This design was run with modified .lib files in place of the original ASAP7 PDK's. Gate delays, capacitances and power were changed (see the excerpt below), so these are not the results of the original ASAP7. The PDK's .lef, .gds and wire RC files are unchanged.

### src/rtl/one_to_four_bus.sv
// Serial-to-parallel bus assembler: gathers single-bit lanes
// into WIDTH-bit words with a one-word buffered output handshake.
module one_to_four_bus #(
   parameter int WIDTH     = 8,
   parameter bit LSB_FIRST = 1'b1,
   localparam int CW       = (WIDTH > 1) ? $clog2(WIDTH) : 1
) (
   input  logic             clk,
   input  logic             rst,
   input  logic             sync,
   input  logic             bit_in,
   input  logic             bit_valid,
   output logic             bit_ready,
   output logic [WIDTH-1:0] bus_out,
   output logic             out_valid,
   input  logic             out_ready,
   output logic [CW-1:0]    bit_count
);

   localparam logic [CW-1:0] LAST = CW'(WIDTH - 1);

   logic [WIDTH-1:0] asm_q;
   logic [WIDTH-1:0] asm_nxt;
   logic [CW-1:0]    cnt_q;
   logic [CW-1:0]    pos;
   logic [WIDTH-1:0] bus_q;
   logic             vld_q;
   logic             is_last;
   logic             accept;
   logic             done;
   logic             drain;

   assign is_last = (cnt_q == LAST);
   assign drain   = vld_q && out_ready;

   // Only the final bit of a word waits on a stalled output.
   assign bit_ready = !sync && (!is_last || !vld_q || out_ready);

   assign accept = bit_valid && bit_ready;
   assign done   = accept && is_last;

   // Target position of the incoming bit within the word.
   always_comb begin
      if (LSB_FIRST)
         pos = cnt_q;
      else
         pos = LAST - cnt_q;
   end

   // Partial word with the incoming bit merged in.
   always_comb begin
      asm_nxt = asm_q;
      if (accept)
         asm_nxt[pos] = bit_in;
   end

   // Assembly register and bit counter.
   always_ff @(posedge clk or posedge rst) begin
      if (rst) begin
         asm_q <= '0;
         cnt_q <= '0;
      end else if (sync) begin
         asm_q <= '0;
         cnt_q <= '0;
      end else if (done) begin
         asm_q <= '0;
         cnt_q <= '0;
      end else if (accept) begin
         asm_q <= asm_nxt;
         cnt_q <= cnt_q + 1'b1;
      end
   end

   // Output buffer: a completed word loads even while draining.
   always_ff @(posedge clk or posedge rst) begin
      if (rst) begin
         bus_q <= '0;
         vld_q <= 1'b0;
      end else if (done) begin
         bus_q <= asm_nxt;
         vld_q <= 1'b1;
      end else if (drain) begin
         vld_q <= 1'b0;
      end
   end

   assign bus_out   = bus_q;
   assign out_valid = vld_q;
   assign bit_count = cnt_q;

endmodule

### config.mk
export PLATFORM = asap7
export DESIGN_NAME = one_to_four_bus
export DESIGN_NICKNAME = d
export VERILOG_FILES = /design/src/rtl/one_to_four_bus.sv
export SDC_FILE = /design/constraint.sdc
export NUM_CORES = 1
export LEC_CHECK = 0
export BC_NLDM_LIB_FILES = /design/modified/asap7sc7p5t_AO_RVT_FF_nldm_211120.lib /design/modified/asap7sc7p5t_INVBUF_RVT_FF_nldm_220122.lib /design/modified/asap7sc7p5t_OA_RVT_FF_nldm_211120.lib /design/modified/asap7sc7p5t_SIMPLE_RVT_FF_nldm_211120.lib /design/modified/asap7sc7p5t_SEQ_RVT_FF_nldm_220123.lib
export BUFFER_PORTS_ARGS = -buffer_cell BUFx2_ASAP7_75t_R
export CORE_MARGIN = 2
export CORE_UTILIZATION = 56
export CORNER = BC
export DETAILED_ROUTE_END_ITERATION = 12
export PLACE_DENSITY = 0.78
export SLEW_MARGIN = 20
export SYNTH_ARGS = -nofsm -noshare
export SYNTH_HDL_FRONTEND = slang
export SYNTH_SLANG_ARGS = --single-unit
### constraint.sdc
# times in ps, capacitances in fF
create_clock -name clk -period 290 [get_ports clk]
set_input_delay 58 -clock clk [delete_from_list [all_inputs] [get_ports clk]]
set_output_delay 58 -clock clk [all_outputs]
set_load 10 [all_outputs]
### asap7_excerpts/config.mk
# From asap7/config.mk (excerpt)
# The design's config.mk overrides what is set with ?=.
export DONT_USE_CELLS          = *x1p*_ASAP7* *xp*_ASAP7*
export DONT_USE_CELLS          += SDF* ICG*
export IO_PLACER_H             ?= M4
export IO_PLACER_V             ?= M5
export MIN_ROUTING_LAYER       ?= M2
export MIN_CLK_ROUTING_LAYER   ?= M4
export MAX_ROUTING_LAYER       ?= M7
### asap7_excerpts/tech.lef
# From asap7/lef/asap7_tech_1x_201209.lef (excerpt)
LAYER M1
  TYPE ROUTING ;
  DIRECTION VERTICAL ;
  PITCH 0.036 ;
  WIDTH 0.018 ;
END M1
LAYER M2
  TYPE ROUTING ;
  DIRECTION HORIZONTAL ;
  WIDTH 0.018 ;
  PITCH 0.045 0.036 ;
END M2
LAYER M3
  TYPE ROUTING ;
  DIRECTION VERTICAL ;
  PITCH 0.036 ;
  WIDTH 0.018 ;
END M3
LAYER M4
  TYPE ROUTING ;
  DIRECTION HORIZONTAL ;
  PITCH 0.048 ;
  WIDTH 0.024 ;
END M4
LAYER M5
  TYPE ROUTING ;
  DIRECTION VERTICAL ;
  PITCH 0.048 ;
  WIDTH 0.024 ;
END M5
LAYER M6
  TYPE ROUTING ;
  DIRECTION HORIZONTAL ;
  PITCH 0.064 ;
  WIDTH 0.032 ;
END M6
LAYER M7
  TYPE ROUTING ;
  DIRECTION VERTICAL ;
  PITCH 0.064 ;
  WIDTH 0.032 ;
  TYPE ROUTING ;
  DIRECTION VERTICAL ;
END M7
# From asap7/lef/asap7sc7p5t_28_R_1x_220121a.lef (excerpt)
SITE asap7sc7p5t
  CLASS CORE ;
  SIZE 0.054 BY 0.270 ;
END asap7sc7p5t
### asap7_excerpts/setRC.tcl
# From asap7/setRC.tcl (excerpt)
# kohm/um and fF/um, for estimates until the routed wires are extracted.
set_layer_rc -layer M2 -resistance 4.62311E-02 -capacitance 1.84542E-01
set_layer_rc -layer M3 -resistance 3.63251E-02 -capacitance 1.53955E-01
set_layer_rc -layer M4 -resistance 2.03083E-02 -capacitance 1.89434E-01
set_layer_rc -layer M5 -resistance 1.93005E-02 -capacitance 1.71593E-01
set_layer_rc -layer M6 -resistance 1.18619E-02 -capacitance 1.76146E-01
set_layer_rc -layer M7 -resistance 1.25311E-02 -capacitance 1.47030E-01
set_wire_rc -signal -resistance 3.23151E-02 -capacitance 1.73323E-01
set_wire_rc -clock -resistance 5.13971E-02 -capacitance 1.44549E-01
### asap7_excerpts/modified/cells.lib
/* modified .lib: these are not the original PDK's values */
/* Excerpt of the modified library that the flow read. It holds, for a selection of cell families,
   the type with the most instances after synthesis of run 1. It also covers part of the worst setup
   path after layout of run 1. Delay tables are given for some arcs of that path, cut to the rows
   and columns near its slews and loads. Further tables are examples, with their first few index
   points only. Units and nominal conditions, the same in each file, are given once. Other cells,
   attributes and tables are omitted. */
/* /design/modified/asap7sc7p5t_AO_RVT_FF_nldm_211120.lib (modified) */
library (asap7sc7p5t_AO_RVT_FF_nldm_211120) {
  delay_model : table_lookup;
  capacitive_load_unit (1,ff);
  leakage_power_unit : "1pW";
  time_unit : "1ps";
  voltage_unit : "1V";
  nom_voltage : 0.77;
  lu_table_template (delay_template_7x7_x1) {
    variable_1 : input_net_transition;
    variable_2 : total_output_net_capacitance;
  }
  power_lut_template (power_template_7x7_x1) {
    variable_1 : input_transition_time;
    variable_2 : total_output_net_capacitance;
  }
  cell (AO21x1_ASAP7_75t_R) {
    area : 0.08748;
    leakage_power () {
      value : 116.461;
    }
    pin (Y) {
      direction : output;
      function : "(A1 * A2) + (B)";
      max_capacitance : 46.08;
      timing () {
        related_pin : "A1";
        timing_sense : positive_unate;
        timing_type : combinational;
        cell_rise (delay_template_7x7_x1) {
          index_1 ("5, 10, 20");
          index_2 ("0.72, 1.44");
          values ( \
            "13.1669, 15.5959", \
            "14.1044, 16.5374", \
            "15.6567, 18.1341" \
          );
        }
      }
      internal_power () {
        related_pin : "B";
        when : "(!A1 * !A2)";
        rise_power (power_template_7x7_x1) {
          index_1 ("5, 10, 20");
          index_2 ("0.72, 1.44");
          values ( \
            "0.0685097, 0.0717327", \
            "0.0652201, 0.0678722", \
            "0.063294, 0.0656981" \
          );
        }
      }
    }
    pin (A1) {
      direction : input;
      capacitance : 0.675809;
    }
    pin (A2) {
      direction : input;
      capacitance : 0.691249;
    }
    pin (B) {
      direction : input;
      capacitance : 0.691565;
    }
  }
}
/* /design/modified/asap7sc7p5t_INVBUF_RVT_FF_nldm_220122.lib (modified) */
library (asap7sc7p5t_INVBUF_RVT_FF_nldm_211120) {
  lu_table_template (delay_template_7x7_x1) {
    variable_1 : input_net_transition;
    variable_2 : total_output_net_capacitance;
  }
  cell (BUFx2_ASAP7_75t_R) {
    area : 0.0729;
    pin (Y) {
      direction : output;
      function : "A";
      max_capacitance : 92.16;
      timing () {
        related_pin : "A";
        timing_sense : positive_unate;
        timing_type : combinational;
        cell_fall (delay_template_7x7_x1) {
          index_1 ("5, 10");
          index_2 ("5.76, 11.52, 23.04");
          values ( \
            "26.9952, 36.6446, 55.3522", \
            "29.2335, 38.88, 57.6083" \
          );
        }
      }
    }
    pin (A) {
      direction : input;
      capacitance : 0.623205;
    }
  }
  cell (BUFx6f_ASAP7_75t_R) {
    area : 0.1458;
    leakage_power () {
      value : 563.609;
    }
    pin (Y) {
      direction : output;
      function : "A";
      max_capacitance : 184.32;
    }
    pin (A) {
      direction : input;
      capacitance : 1.43981;
    }
  }
  cell (INVx1_ASAP7_75t_R) {
    area : 0.04374;
    leakage_power () {
      value : 43.3795;
    }
    pin (Y) {
      direction : output;
      function : "!A";
      max_capacitance : 46.08;
      timing () {
        related_pin : "A";
        timing_sense : negative_unate;
        timing_type : combinational;
        cell_rise (delay_template_7x7_x1) {
          index_1 ("5, 10");
          index_2 ("0.72, 1.44");
          values ( \
            "7.72209, 10.6583", \
            "9.9196, 13.1586" \
          );
        }
      }
    }
    pin (A) {
      direction : input;
      capacitance : 0.499113;
    }
  }
}
/* /design/modified/asap7sc7p5t_OA_RVT_FF_nldm_211120.lib (modified) */
library (asap7sc7p5t_OA_RVT_FF_nldm_211120) {
  lu_table_template (delay_template_7x7_x1) {
    variable_1 : input_net_transition;
    variable_2 : total_output_net_capacitance;
  }
  cell (OA21x2_ASAP7_75t_R) {
    area : 0.10206;
    leakage_power () {
      value : 188.245;
    }
    pin (Y) {
      direction : output;
      function : "(A1 * B) + (A2 * B)";
      max_capacitance : 92.16;
      timing () {
        related_pin : "A1";
        timing_sense : positive_unate;
        timing_type : combinational;
        cell_rise (delay_template_7x7_x1) {
          index_1 ("5, 10");
          index_2 ("1.44, 2.88, 5.76");
          values ( \
            "16.8847, 19.6166, 24.2962", \
            "18.4624, 21.195, 25.8709" \
          );
        }
      }
    }
    pin (A1) {
      direction : input;
      capacitance : 0.531787;
    }
    pin (A2) {
      direction : input;
      capacitance : 0.557701;
    }
    pin (B) {
      direction : input;
      capacitance : 0.547236;
    }
  }
}
/* /design/modified/asap7sc7p5t_SIMPLE_RVT_FF_nldm_211120.lib (modified) */
library (asap7sc7p5t_SIMPLE_RVT_FF_nldm_250407) {
  lu_table_template (delay_template_7x7) {
    variable_1 : input_net_transition;
    variable_2 : total_output_net_capacitance;
  }
  power_lut_template (power_template_7x7) {
    variable_1 : input_transition_time;
    variable_2 : total_output_net_capacitance;
  }
  cell (AND2x2_ASAP7_75t_R) {
    area : 0.08748;
    cell_leakage_power : 212.938;
    leakage_power () {
      value : 212.938;
    }
    pin (Y) {
      direction : output;
      function : "(A * B)";
      max_capacitance : 92.16;
      timing () {
        related_pin : "B";
        timing_sense : positive_unate;
        timing_type : combinational;
        cell_fall (delay_template_7x7) {
          index_1 ("10, 20");
          index_2 ("1.44, 2.88");
          values ( \
            "13.3915, 15.3208", \
            "16.1419, 18.058" \
          );
        }
      }
    }
    pin (A) {
      direction : input;
      capacitance : 0.435456;
    }
    pin (B) {
      direction : input;
      capacitance : 0.444298;
    }
  }
  cell (NAND2x1_ASAP7_75t_R) {
    area : 0.08748;
    cell_leakage_power : 121.218;
    leakage_power () {
      value : 121.218;
    }
    pin (Y) {
      direction : output;
      function : "(!A) + (!B)";
      max_capacitance : 46.08;
      timing () {
        related_pin : "A";
        timing_sense : negative_unate;
        timing_type : combinational;
        cell_rise (delay_template_7x7) {
          index_1 ("5, 10");
          index_2 ("0.72, 1.44");
          values ( \
            "8.76308, 11.0256", \
            "10.6152, 12.8913" \
          );
        }
      }
      internal_power () {
        related_pin : "B";
        rise_power (power_template_7x7) {
          index_1 ("5, 10, 20");
          index_2 ("0.72, 1.44");
          values ( \
            "0.191654, 0.20954", \
            "0.1748, 0.190318", \
            "0.168841, 0.178125" \
          );
        }
      }
    }
    pin (A) {
      direction : input;
      capacitance : 1.01424;
    }
    pin (B) {
      direction : input;
      capacitance : 1.01572;
    }
  }
  cell (NOR2x1_ASAP7_75t_R) {
    area : 0.08748;
    cell_leakage_power : 79.3601;
    leakage_power () {
      value : 79.3601;
    }
    pin (Y) {
      direction : output;
      function : "(!A * !B)";
      max_capacitance : 46.08;
      timing () {
        related_pin : "A";
        timing_sense : negative_unate;
        timing_type : combinational;
        cell_rise (delay_template_7x7) {
          index_1 ("5, 10");
          index_2 ("0.72, 1.44, 2.88");
          values ( \
            "8.16867, 10.443, 14.8912", \
            "9.63594, 11.9828, 16.4533" \
          );
        }
      }
    }
    pin (A) {
      direction : input;
      capacitance : 0.947813;
    }
    pin (B) {
      direction : input;
      capacitance : 0.960645;
    }
  }
  cell (OR5x1_ASAP7_75t_R) {
    area : 0.11664;
    cell_leakage_power : 117.373;
    leakage_power () {
      value : 117.373;
    }
    pin (Y) {
      direction : output;
      function : "(A) + (B) + (C) + (D) + (E)";
      max_capacitance : 46.08;
      timing () {
        related_pin : "E";
        timing_sense : positive_unate;
        timing_type : combinational;
        cell_fall (delay_template_7x7) {
          index_1 ("40, 80");
          index_2 ("0.72, 1.44, 2.88, 5.76");
          values ( \
            "39.7936, 43.2966, 48.9732, 58.338", \
            "43.1049, 46.7172, 52.5643, 62.0623" \
          );
        }
      }
    }
    pin (A) {
      direction : input;
      capacitance : 0.590034;
    }
    pin (B) {
      direction : input;
      capacitance : 0.543377;
    }
    pin (C) {
      direction : input;
      capacitance : 0.541293;
    }
    pin (D) {
      direction : input;
      capacitance : 0.541715;
    }
    pin (E) {
      direction : input;
      capacitance : 0.584115;
    }
  }
  cell (TIEHIx1_ASAP7_75t_R) {
    area : 0.04374;
    cell_leakage_power : 1.64321;
    leakage_power () {
      value : 1.64321;
    }
    pin (H) {
      direction : output;
      function : "1";
    }
  }
}
/* /design/modified/asap7sc7p5t_SEQ_RVT_FF_nldm_220123.lib (modified) */
library (asap7sc7p5t_SEQ_RVT_FF_nldm_220123) {
  lu_table_template (delay_template_7x7) {
    variable_1 : input_net_transition;
    variable_2 : total_output_net_capacitance;
  }
  power_lut_template (passive_power_template_7x1) {
    variable_1 : input_transition_time;
  }
  cell (DFFASRHQNx1_ASAP7_75t_R) {
    area : 0.37908;
    leakage_power () {
      value : 467.144;
    }
    pin (QN) {
      direction : output;
      function : "IQN";
      max_capacitance : 46.08;
      timing () {
        related_pin : "CLK";
        timing_sense : non_unate;
        timing_type : rising_edge;
        cell_fall (delay_template_7x7) {
          index_1 ("10, 20, 40");
          index_2 ("2.88, 5.76");
          values ( \
            "71.9588, 86.3081", \
            "76.1377, 90.4877", \
            "82.3027, 96.6643" \
          );
        }
      }
    }
    pin (CLK) {
      direction : input;
      capacitance : 0.553467;
      internal_power () {
        when : "(!D * !RESETN * !SETN * !QN)";
        rise_power (passive_power_template_7x1) {
          index_1 ("5, 10");
          values ( \
            "0.26091, 0.257135" \
          );
        }
      }
    }
    pin (D) {
      direction : input;
      capacitance : 0.685772;
    }
    pin (RESETN) {
      direction : input;
      capacitance : 0.8832;
    }
    pin (SETN) {
      direction : input;
      capacitance : 1.28091;
    }
    ff (IQN,IQNN) {
      clear : "!SETN";
      clocked_on : "CLK";
      next_state : "!D";
      preset : "!RESETN";
    }
  }
}
The following results are with the modified .lib, not the original.
# [The excerpt's cells in the synthesized netlist of run 1]
[synth_cell_usage] cell_type="DFFASRHQNx1" count=19 area_um2=7.203
[synth_cell_usage] cell_type="INVx1" count=17 area_um2=0.744
[synth_cell_usage] cell_type="AO21x1" count=10 area_um2=0.875
[synth_cell_usage] cell_type="NAND2x1" count=9 area_um2=0.787
[synth_cell_usage] cell_type="OA21x2" count=6 area_um2=0.612
[synth_cell_usage] cell_type="AND2x2" count=5 area_um2=0.437
[synth_cell_usage] cell_type="NOR2x1" count=5 area_um2=0.437
[synth_cell_usage] cell_type="OR5x1" count=4 area_um2=0.467
[synth_cell_usage] cell_type="BUFx6f" count=3 area_um2=0.437
[synth_cell_usage] cell_type="TIEHIx1" count=1 area_um2=0.044
[synth_cell_usage] cell_type="other types (18)" count=36 area_um2=3.937
[synth_cell_usage] cell_type="total" count=115 area_um2=15.980

# [Worst setup path after layout of run 1, arc by arc]
# With extracted wires. A load is pins plus wire; the timer also models wire resistance, so a delay can differ from the table's value at that load.
[layout_path_start] kind="reg-to-output" launch_clk_at_ps=47.7
[layout_path_arcs] cell_type="DFFASRHQNx1" arc="CLK to QN" edge_in_out="rise to fall" wire_delay_in_ps=0.0 in_slew_ps=33.2 output_load_fF=3.55 cell_delay_ps=83.5 out_arrival_ps=131.2
[layout_path_arcs] cell_type="OR5x1" arc="E to Y" edge_in_out="fall to fall" wire_delay_in_ps=0.2 in_slew_ps=46.0 output_load_fF=1.44 cell_delay_ps=43.8 out_arrival_ps=175.2
[layout_path_arcs] cell_type="AND2x2" arc="B to Y" edge_in_out="fall to fall" wire_delay_in_ps=0.1 in_slew_ps=17.4 output_load_fF=0.67 cell_delay_ps=14.4 out_arrival_ps=189.6
[layout_path_arcs] cell_type="BUFx2" arc="A to Y" edge_in_out="fall to fall" wire_delay_in_ps=0.0 in_slew_ps=5.9 output_load_fF=10.21 cell_delay_ps=34.0 out_arrival_ps=223.7
[layout_capture] arrival_ps=225.0 required_ps=232.0 setup_slack_ps=7.0

The following results are with the modified .lib, not the original.
==> run summary, run 1 <==
Outcome: finished clean
CP Max Fanout: 5
First-pass GRT wire length: 484 um
Netlist cell types: 28
H-tree depth: 1
Final setup fails: 0
Overall Global Routing Usage: 4.149%
Peak Freq: 3.533 GHz
Final #Nets: 162
Synth top cells by count: DFFASRHQNx1, INVx1, AO21x1, NAND2x1, OA21x2
Synth Register Bits: 19
Setup Total Neg Slack: 0 ps
Leakage: 0.02031 uW
Routed len/inst: 1.518 um
Switching Fraction: 44.92%
Post-synth top flop: DFFASRHQNx1
RSZ-0062 raised after global routing: no
Final setup skew: 3.068 ps
Crit start category: flip-flop
Area of the die: 87.25 um^2
Max-slew violations: 0
Placed inst area: 18.57 um^2
DRC viols: 0
Count leader, synth: DFFASRHQNx1
Final design utilization: 71.30%
Root Driver: BUFx2
Worst ir drop on vdd: 3.263 mV
Critical path origin: bit_count[1]
Worst-Margin Slew: 187.7 ps
Detailed Place HPWL: 227.5 um
Leading area contributor after synthesis: DFFASRHQNx1
Total internal power: 72.03 uW
Final Non-Filler Cells: 193
Slew HR: 41.33%
CORE AREA: 26.87 um^2
CP Capture Type: primary output
Register area share after synthesis: 45.07%
Layout area overhead: 19.89%
Placer Congestion: 0.5296
Fraction of layout cells with a size suffix above 1: 32.90%
N_diodes: 0
Min Clock Period, post-route: 283.0 ps
Multi-input gate area: 6.823 um^2
Pre-antenna DRT Iters: 4
Worst reg2reg startpoint: bit_count[2]
Num rows: 19
Mapped Cells: 115
Initial DRC count: 29
CTS tree: done
Synth async-reset ratio: 100.0%
Combinational fraction of design power: 25.8%
Part of the power in registers: 44.0%
Mean Syn Cell Area: 0.1390 um^2
Final Cycle Share: 97.60%
Setup WS post-layout: 6.963 ps
Fin area: 19.16 um^2
Mapped cell area: 15.98 um^2
CP Data Required Time: 232 ps
Worst hold start: out_ready
Arrival time worst endpoint: 225 ps
Cells after DPL: 186
WS Path Type: reg2out
Die W: 9.341 um
Synth warn: 1
Num CTS Buffers: 3
Hold-fix buffers, CTS: 0
Die Ht: 9.341 um
Ranking of synthesized cells by area: DFFASRHQNx1, AO21x1, NAND2x1
Routed Antenna Nets: 0
Pin count of the biggest net entering global routing: 20
Port Buf Inserts: 18
Maxcap violations: 0
Grt total ovfl: 0
Clock Pin Slew Worst Setup and Hold Paths: 33 ps
Clk pwr share: 30.2%
Top cell type's share of synthesized area: 45.07%
Placement Setup Slack: 38.75 ps
PwrDens: 6828 nW/um^2
# IOs: 19
Net Switching: 58.75 uW
Fillers: 145
Initial Util: 59.47%
Seq. cell area: 7.203 um^2
Clk buf depth: 2
Clk sinks: 19
Later-pin clock latency in the skew report: 48 ps
Vias in the first global route: 1,106
WL final: 293 um
Vias: 1,146
HP Class: in2reg
Vias per inst: 5.938
Final Hold Vio Count: 0
[repair_timing]
item / in CTS / in global routing
gates resized for setup: 1 / 2
endpoints found under the setup margin: 3 / 2
pin swaps: 1 / 0
setup buffers: 3 / 0
endpoints found under the hold margin: 0 / 0
[layout by cell type, fill, tap and decap left out, types with 2 or more instances in the layout]
cell	n
AND2x2	5
AND3x1	5
AND4x1	4
AND5x1	3
AO21x1	10
AO21x2	2
AO32x1	2
BUFx2	19
BUFx3	7
DFFASRHQNx1	19
INVx1	18
INVx2	2
NAND2x1	9
NOR2x1	5
OA21x2	6
OA31x2	2
OR2x2	4
OR3x1	2
OR5x1	4
TIEHIx1	19
[flip-flops by register name (all words and copies together), names as in the netlist]
register / cells
bus_out: 8
asm_q: 7
bit_count: 3
out_valid: 1
[area by class of cell]
class | count | area share, %
Sequential cell | 19 | 37.60
Multi-Input combinational cell | 68 | 35.62
Timing Repair Buffer | 24 | 9.893
Tap cell | 38 | 5.784
Inverter | 21 | 5.403
Tie cell | 19 | 4.338
Clock buffer | 3 | 1.142
Clock inverter | 1 | 0.2283
[kinds of logic after synthesis]
family	Yosys count	share of synthesized area, %
AND/OR/NAND/NOR	43	25.73
AO/OA/AOI/OAI	25	16.97
buffers and inverters	27	11.95
other	1	0.2737
flip-flops	19	45.07
[routing by layer]
layer | GRT usage [%] | wire length, um | share of wire, % | vias up
M4 | 1.711 | 27 | 9.2 | 16
M3 | 8.680 | 148 | 51 | 59
M2 | 8.167 | 106 | 36 | 623
M7 | 0 | 0 | 0 | -
M6 | 0 | 0 | 0 | 0
M5 | 1.592 | 11 | 3.8 | 0
M1 | - | - | - | 448
[critical path, cell delays in order (launching register included)]
cell	delay (ps)
DFFASRHQNx1	83
OR5x1	44
AND2x2	14
BUFx2	34
[power groups by stage]
stage	Sequential, uW	Clock [uW]	Combinational (uW)
after floorplan	58.7	0	27.5
after global placement	59.3	0	32.5
after detailed placement	59.4	0	32.8
after CTS	57.6	40.3	33.4
after global routing	57.8	43.0	35.2
final	57.6	39.5	33.7
[per-stage QoR]
step / total power [uW] / hold WS, ps
2_1_floorplan: 86.23 / 49.59
3_3_place_gp: 91.81 / 62.65
3_5_place_dp: 92.17 / 61.61
4_1_cts: 131.3 / 9.910
5_1_grt: 136.0 / 7.483
6_report: 130.8 / 10.88
[final timing paths]
path | to | slack (ps) | depth (start not counted)
hold reg to reg | out_valid | 61 | 1
hold / removal | out_valid | 11 | 2
setup reg to reg | bus_out[5] | 12 | 5
setup / recovery | bit_ready | 7 | 3
max in group asynchronous | asm_q[3] | 214 | 2
min in group asynchronous | bus_out[6] | 40 | 2
Note: power is estimated with default switching activity, not from simulation.
==> run 2, diff against run 1 <==
--- a/config.mk
+++ b/config.mk
@@ -7,11 +7,11 @@
 export LEC_CHECK = 0
 export BC_NLDM_LIB_FILES = /design/modified/asap7sc7p5t_AO_RVT_FF_nldm_211120.lib /design/modified/asap7sc7p5t_INVBUF_RVT_FF_nldm_220122.lib /design/modified/asap7sc7p5t_OA_RVT_FF_nldm_211120.lib /design/modified/asap7sc7p5t_SIMPLE_RVT_FF_nldm_211120.lib /design/modified/asap7sc7p5t_SEQ_RVT_FF_nldm_220123.lib
 export BUFFER_PORTS_ARGS = -buffer_cell BUFx2_ASAP7_75t_R
-export CORE_MARGIN = 2
-export CORE_UTILIZATION = 56
+export CORE_MARGIN = 0.5
+export CORE_UTILIZATION = 35
 export CORNER = BC
 export DETAILED_ROUTE_END_ITERATION = 12
-export PLACE_DENSITY = 0.78
+export PLACE_DENSITY = 0.53
 export SLEW_MARGIN = 20
 export SYNTH_ARGS = -nofsm -noshare
 export SYNTH_HDL_FRONTEND = slang
The following results are with the modified .lib, not the original.
==> run 2 against run 1 <==
Net effect:
- sequential share of layout area down 1.2 points
- register-to-register slack about the same
- count of clock-buffer cells in the layout unchanged
- worst setup slack worse by 0.094 ps
- core utilization down 26 points
- routed wire length down 0.34%
- clock power about the same
- global-route usage up 2.5 points
- highest routed layer unchanged
- largest cell class unchanged
- clock skew up 1.4 ps
- critical path type unchanged
- sequential power about the same
- largest power group unchanged
==> run summary, run 2 (synthesized netlist as in run 1, its figures left out) <==
Outcome: finished clean
Fraction of layout cells with a size suffix above 1: 34.59%
Initial DRC count: 32
WS Path Type: reg2out
Critical path origin: out_valid
Port Buf Inserts: 18
# IOs: 19
Overall Global Routing Usage: 6.677%
Worst hold start: out_ready
Routed Antenna Nets: 0
Placer Congestion: 0.4790
Hold depth: 2
N_diodes: 0
Crit start category: flip-flop
Hold_ws: 10.79 ps
Worst-Margin Slew: 184.5 ps
HP Class: in2reg
Num rows: 24
Final #Nets: 166
Grt total ovfl: 0
Layout area overhead: 23.90%
Root Driver: BUFx2
Maxcap violations: 0
CTS tree: done
Worst ir drop on vdd: 1.584 mV
H-tree depth: 1
CORE AREA: 43.39 um^2
Initial Util: 36.83%
Routed len/inst: 1.411 um
Commonest non-fill, non-tap cells in the layout: DFFASRHQNx1, TIEHIx1, BUFx2
Min Clock Period, post-route: 283.1 ps
Vias in the first global route: 1,114
Number of flip-flops in the largest register: 8
Final setup skew: 4.482 ps
Worst reg2reg startpoint: bit_count[2]
Vias per inst: 5.473
CP Max Fanout: 4
Fillers: 236
Final Cycle Share: 97.63%
Later-pin clock latency in the skew report: 48 ps
WL final: 292 um
Vias: 1,133
Arrival time worst endpoint: 225 ps
Clk buf depth: 2
Overall power: 131.6 uW
Pin count of the biggest net entering global routing: 20
Peak Freq: 3.532 GHz
Multi-input gate area: 6.823 um^2
Die W: 7.756 um
Final Hold Vio Count: 0
CP Data Required Time: 232 ps
Detailed Place HPWL: 219.4 um
Slew HR: 42.35%
Area of the die: 60.16 um^2
FF-to-FF path depth: 5
Clk sinks: 19
Leakage: 0.02141 uW
Num CTS Buffers: 3
First-pass GRT wire length: 487 um
Final setup fails: 0
Die Ht: 7.756 um
Clock Pin Slew Worst Setup and Hold Paths: 35 ps
Max-slew violations: 0
Seq. cell area: 7.203 um^2
DRC viols: 0
Pre-antenna DRT Iters: 3
PwrDens: 6648 nW/um^2
CP Capture Type: primary output
-- run 2: worst paths after layout --
check / to / slack [ps]
setup / recovery: bit_ready / 7
hold / removal: out_valid / 11
setup reg to reg: bus_out[5] / 13
hold reg to reg: bus_out[1] / 66
max in group asynchronous: bus_out[3] / 216
min in group asynchronous: bus_out[7] / 40
-- run 2: through the flow --
stage / setup WS (ps) / util, % / setup TNS, ps / cells / instance area (um^2)
6_report: 6.870 / 45.63 / 0 / 207 / 19.80
5_1_grt: -0.02681 / 45.63 / -0.02681 / 207 / 19.80
4_1_cts: 1.650 / 44.52 / 0 / 202 / 19.32
3_5_place_dp: 41.59 / 43.48 / 0 / 196 / 18.87
3_3_place_gp: 44.35 / 43.48 / 0 / 196 / 18.87
2_1_floorplan: 67.77 / - / 0 / 133 / 16.77
-- run 2: final cells by class --
cell class	instances	area share, %
repair buffers	28	11.34
tie cells	19	4.197
flip-flops and latches	19	36.38
well taps	48	7.069
clock buffers	3	1.105
inverters	21	5.228
multi-input cells	68	34.46
clock inverters	1	0.2209
-- run 2: per-layer routing --
| layer | wire length, um | share of wire [%] | vias to the layer above | global-route usage (%) |
|---|---|---|---|---|
| M1 | - | - | 456 | - |
| M2 | 120 | 41 | 615 | 15.10 |
| M3 | 142 | 49 | 49 | 13.28 |
| M4 | 18 | 6.2 | 13 | 1.557 |
| M5 | 11 | 3.8 | 0 | 2.673 |
| M6 | 0 | 0 | 0 | 0 |
| M7 | 0 | 0 | - | 0 |
-- run 2: report_power, final --
part           switching (uW)  total, uW  internal, uW
registers                1.74       57.4          55.7
logic                    26.0       34.7          8.63
clock network            31.3       39.5          8.21
total                    59.1        132          72.5
-- run 2: what timing repair did --
action | in CTS | in global routing
endpoints found under the hold margin | 0 | 0
pin swaps | 1 | 0
gates resized for setup | 1 | 2
setup endpoints to repair | 3 | 4
setup buffers | 2 | 5
hold buffers | 0 | 0
-- run 2: worst max-delay path: stages (launching register included) --
cell and delay [ps]:
DFFASRHQNx1 83, OR5x1 44, AND2x2 14, BUFx2 34
==> run 3, diff against run 2 <==
--- a/config.mk
+++ b/config.mk
@@ -10,6 +10,7 @@
 export CORE_MARGIN = 0.5
 export CORE_UTILIZATION = 35
 export CORNER = BC
+export CTS_BUF_LIST = BUFx16f_ASAP7_75t_R
 export DETAILED_ROUTE_END_ITERATION = 12
 export PLACE_DENSITY = 0.53
 export SLEW_MARGIN = 20
The following results are with the modified .lib, not the original.
==> run 3 against run 2 <==
Net effect:
- sequential cell count stayed put
- worst setup slack better by 1.5 ps
- global-route usage hardly changed
- critical path depth stayed put
- sequential share of layout area is 0.13 points lower
- worst hold slack better by 17 ps
- clock power is 130% higher
- via count is 2.2% lower
==> run summary, run 3 (synthesized netlist as in run 1, its figures left out) <==
Worst hold start: out_ready
Fraction of layout cells with a size suffix above 1: 31.58%
Area of the die: 60.16 um^2
Vias: 1,108
Later-pin clock latency in the skew report: 40 ps
Clk sinks: 19
Slowest cell on crit path: DFFASRHQNx1
Setup Total Neg Slack: 0 ps
Placer Congestion: 0.4790
Layout area overhead: 24.36%
Vias in the first global route: 1,115
Num CTS Buffers: 3
Final setup skew: 1.744 ps
Fin area: 19.87 um^2
Top Layer Used: M5
Leakage: 0.02102 uW
CP bufs+invs: 1
CORE AREA: 43.39 um^2
H-tree depth: 1
Commonest non-fill, non-tap cells in the layout: DFFASRHQNx1, TIEHIx1, INVx1, BUFx2, AO21x1
Grt total ovfl: 0
Die Ht: 7.756 um
Routed Antenna Nets: 0
Routed len/inst: 1.440 um
Number of flip-flops in the largest register: 8
Final setup fails: 0
Root Driver: BUFx16f
# resized after CTS: 0
Slowest stage delay, CP: 78 ps
Worst ir drop on vdd: 3.277 mV
WL M3: 139 um
Min Clock Period, post-route: 281.7 ps
M4 wire length: 16 um
Pin count of the biggest net entering global routing: 20
Placed inst area: 18.87 um^2
Peak Freq: 3.550 GHz
Worst-Margin Slew: 184.5 ps
Detailed Place HPWL: 219.4 um
Final #Nets: 159
First-pass GRT wire length: 488 um
CTS tree: done
Num rows: 24
Worst path top cell family by delay: flip-flops
CP Data Required Time: 232 ps
Clock Pin Slew Worst Setup and Hold Paths: 11 ps
WS Path Type: reg2out
Initial Util: 36.83%
Hold-fix buffers, CTS: 0
Outcome: finished clean
Critical path origin: out_valid
Vias per inst: 5.540
Pre-antenna DRT Iters: 2
Final Hold Vio Count: 0
Postcts setup bufs: 0
WL final: 288 um
CP Capture Type: primary output
Max-slew violations: 0
PwrDens: 9249 nW/um^2
Clk buf depth: 2
Crit start category: flip-flop
Wl on M2: 122 um
DRC viols: 0
CP Max Fanout: 4
Die W: 7.756 um
Worst path cell trace: OR5x1 -> AND2x2 -> BUFx2
RSZ-0062 raised after global routing: no
N_diodes: 0
Arrival time worst endpoint: 224 ps
Worst reg2reg startpoint: bit_count[2]
Overall Global Routing Usage: 6.715%
HP Class: in2reg
Port Buf Inserts: 18
Slew HR: 42.36%
# IOs: 19
Fillers: 242
Maxcap violations: 0
Initial DRC count: 29
Final Cycle Share: 97.12%
-- run 3: cell count changes in the layout (fill, tap and decap cells not counted), sizes merged --
cell | previous run | this run
BUF | 31 | 24
-- run 3: path summary, 6_finish.rpt --
check | depth (start not counted) | slack (ps) | endpoint
max | 3 | 8 | bit_ready
min | 2 | 27 | out_valid
max reg2reg | 4 | 38 | bus_out[5]
min reg2reg | 2 | 65 | bus_out[1]
max in group asynchronous | 2 | 204 | bus_out[3]
min in group asynchronous | 2 | 57 | bus_out[7]
-- run 3: per-layer routing --
layer / vias up / track usage [%]
M1: 442 / -
M2: 603 / 14.84
M3: 50 / 13.22
M4: 13 / 2.123
M5: 0 / 2.673
M6: 0 / 0
M7: - / 0
-- run 3: area by class of cell --
class                      instances  area (um^2)  area share [%]
multi-input combinational         68        6.823           34.34
clock inverter                     1      0.04374          0.2201
clock buffer                       3       0.9623           4.842
tie                               19       0.8311           4.182
tap                               48        1.400           7.043
inverter                          21        1.035           5.209
sequential                        19        7.203           36.24
timing repair buffer              21        1.575           7.924
-- run 3: stage by stage --
stage	power, uW	utilization (%)	setup WS [ps]	hold WS [ps]	cells
after floorplan	86.23	-	67.77	49.59	133
after global placement	92.16	43.48	44.35	64.45	196
after detailed placement	92.27	43.48	41.59	64.55	196
after CTS	185.7	45.80	8.276	26.40	200
after global routing	190.9	45.80	3.771	26.32	200
final	183.8	45.80	8.344	27.40	200
-- run 3: where the power goes --
part	switching, uW	internal (uW)
Sequential	1.86	56.3
Combinational	25.3	7.60
Clock	40.6	52.2
-- run 3: worst register-to-register path: stages, from the launching register on --
cell,delay (ps)
DFFASRHQNx1,74
OR3x1,34
OR4x1,73
NAND2x1,26
OA31x2,25
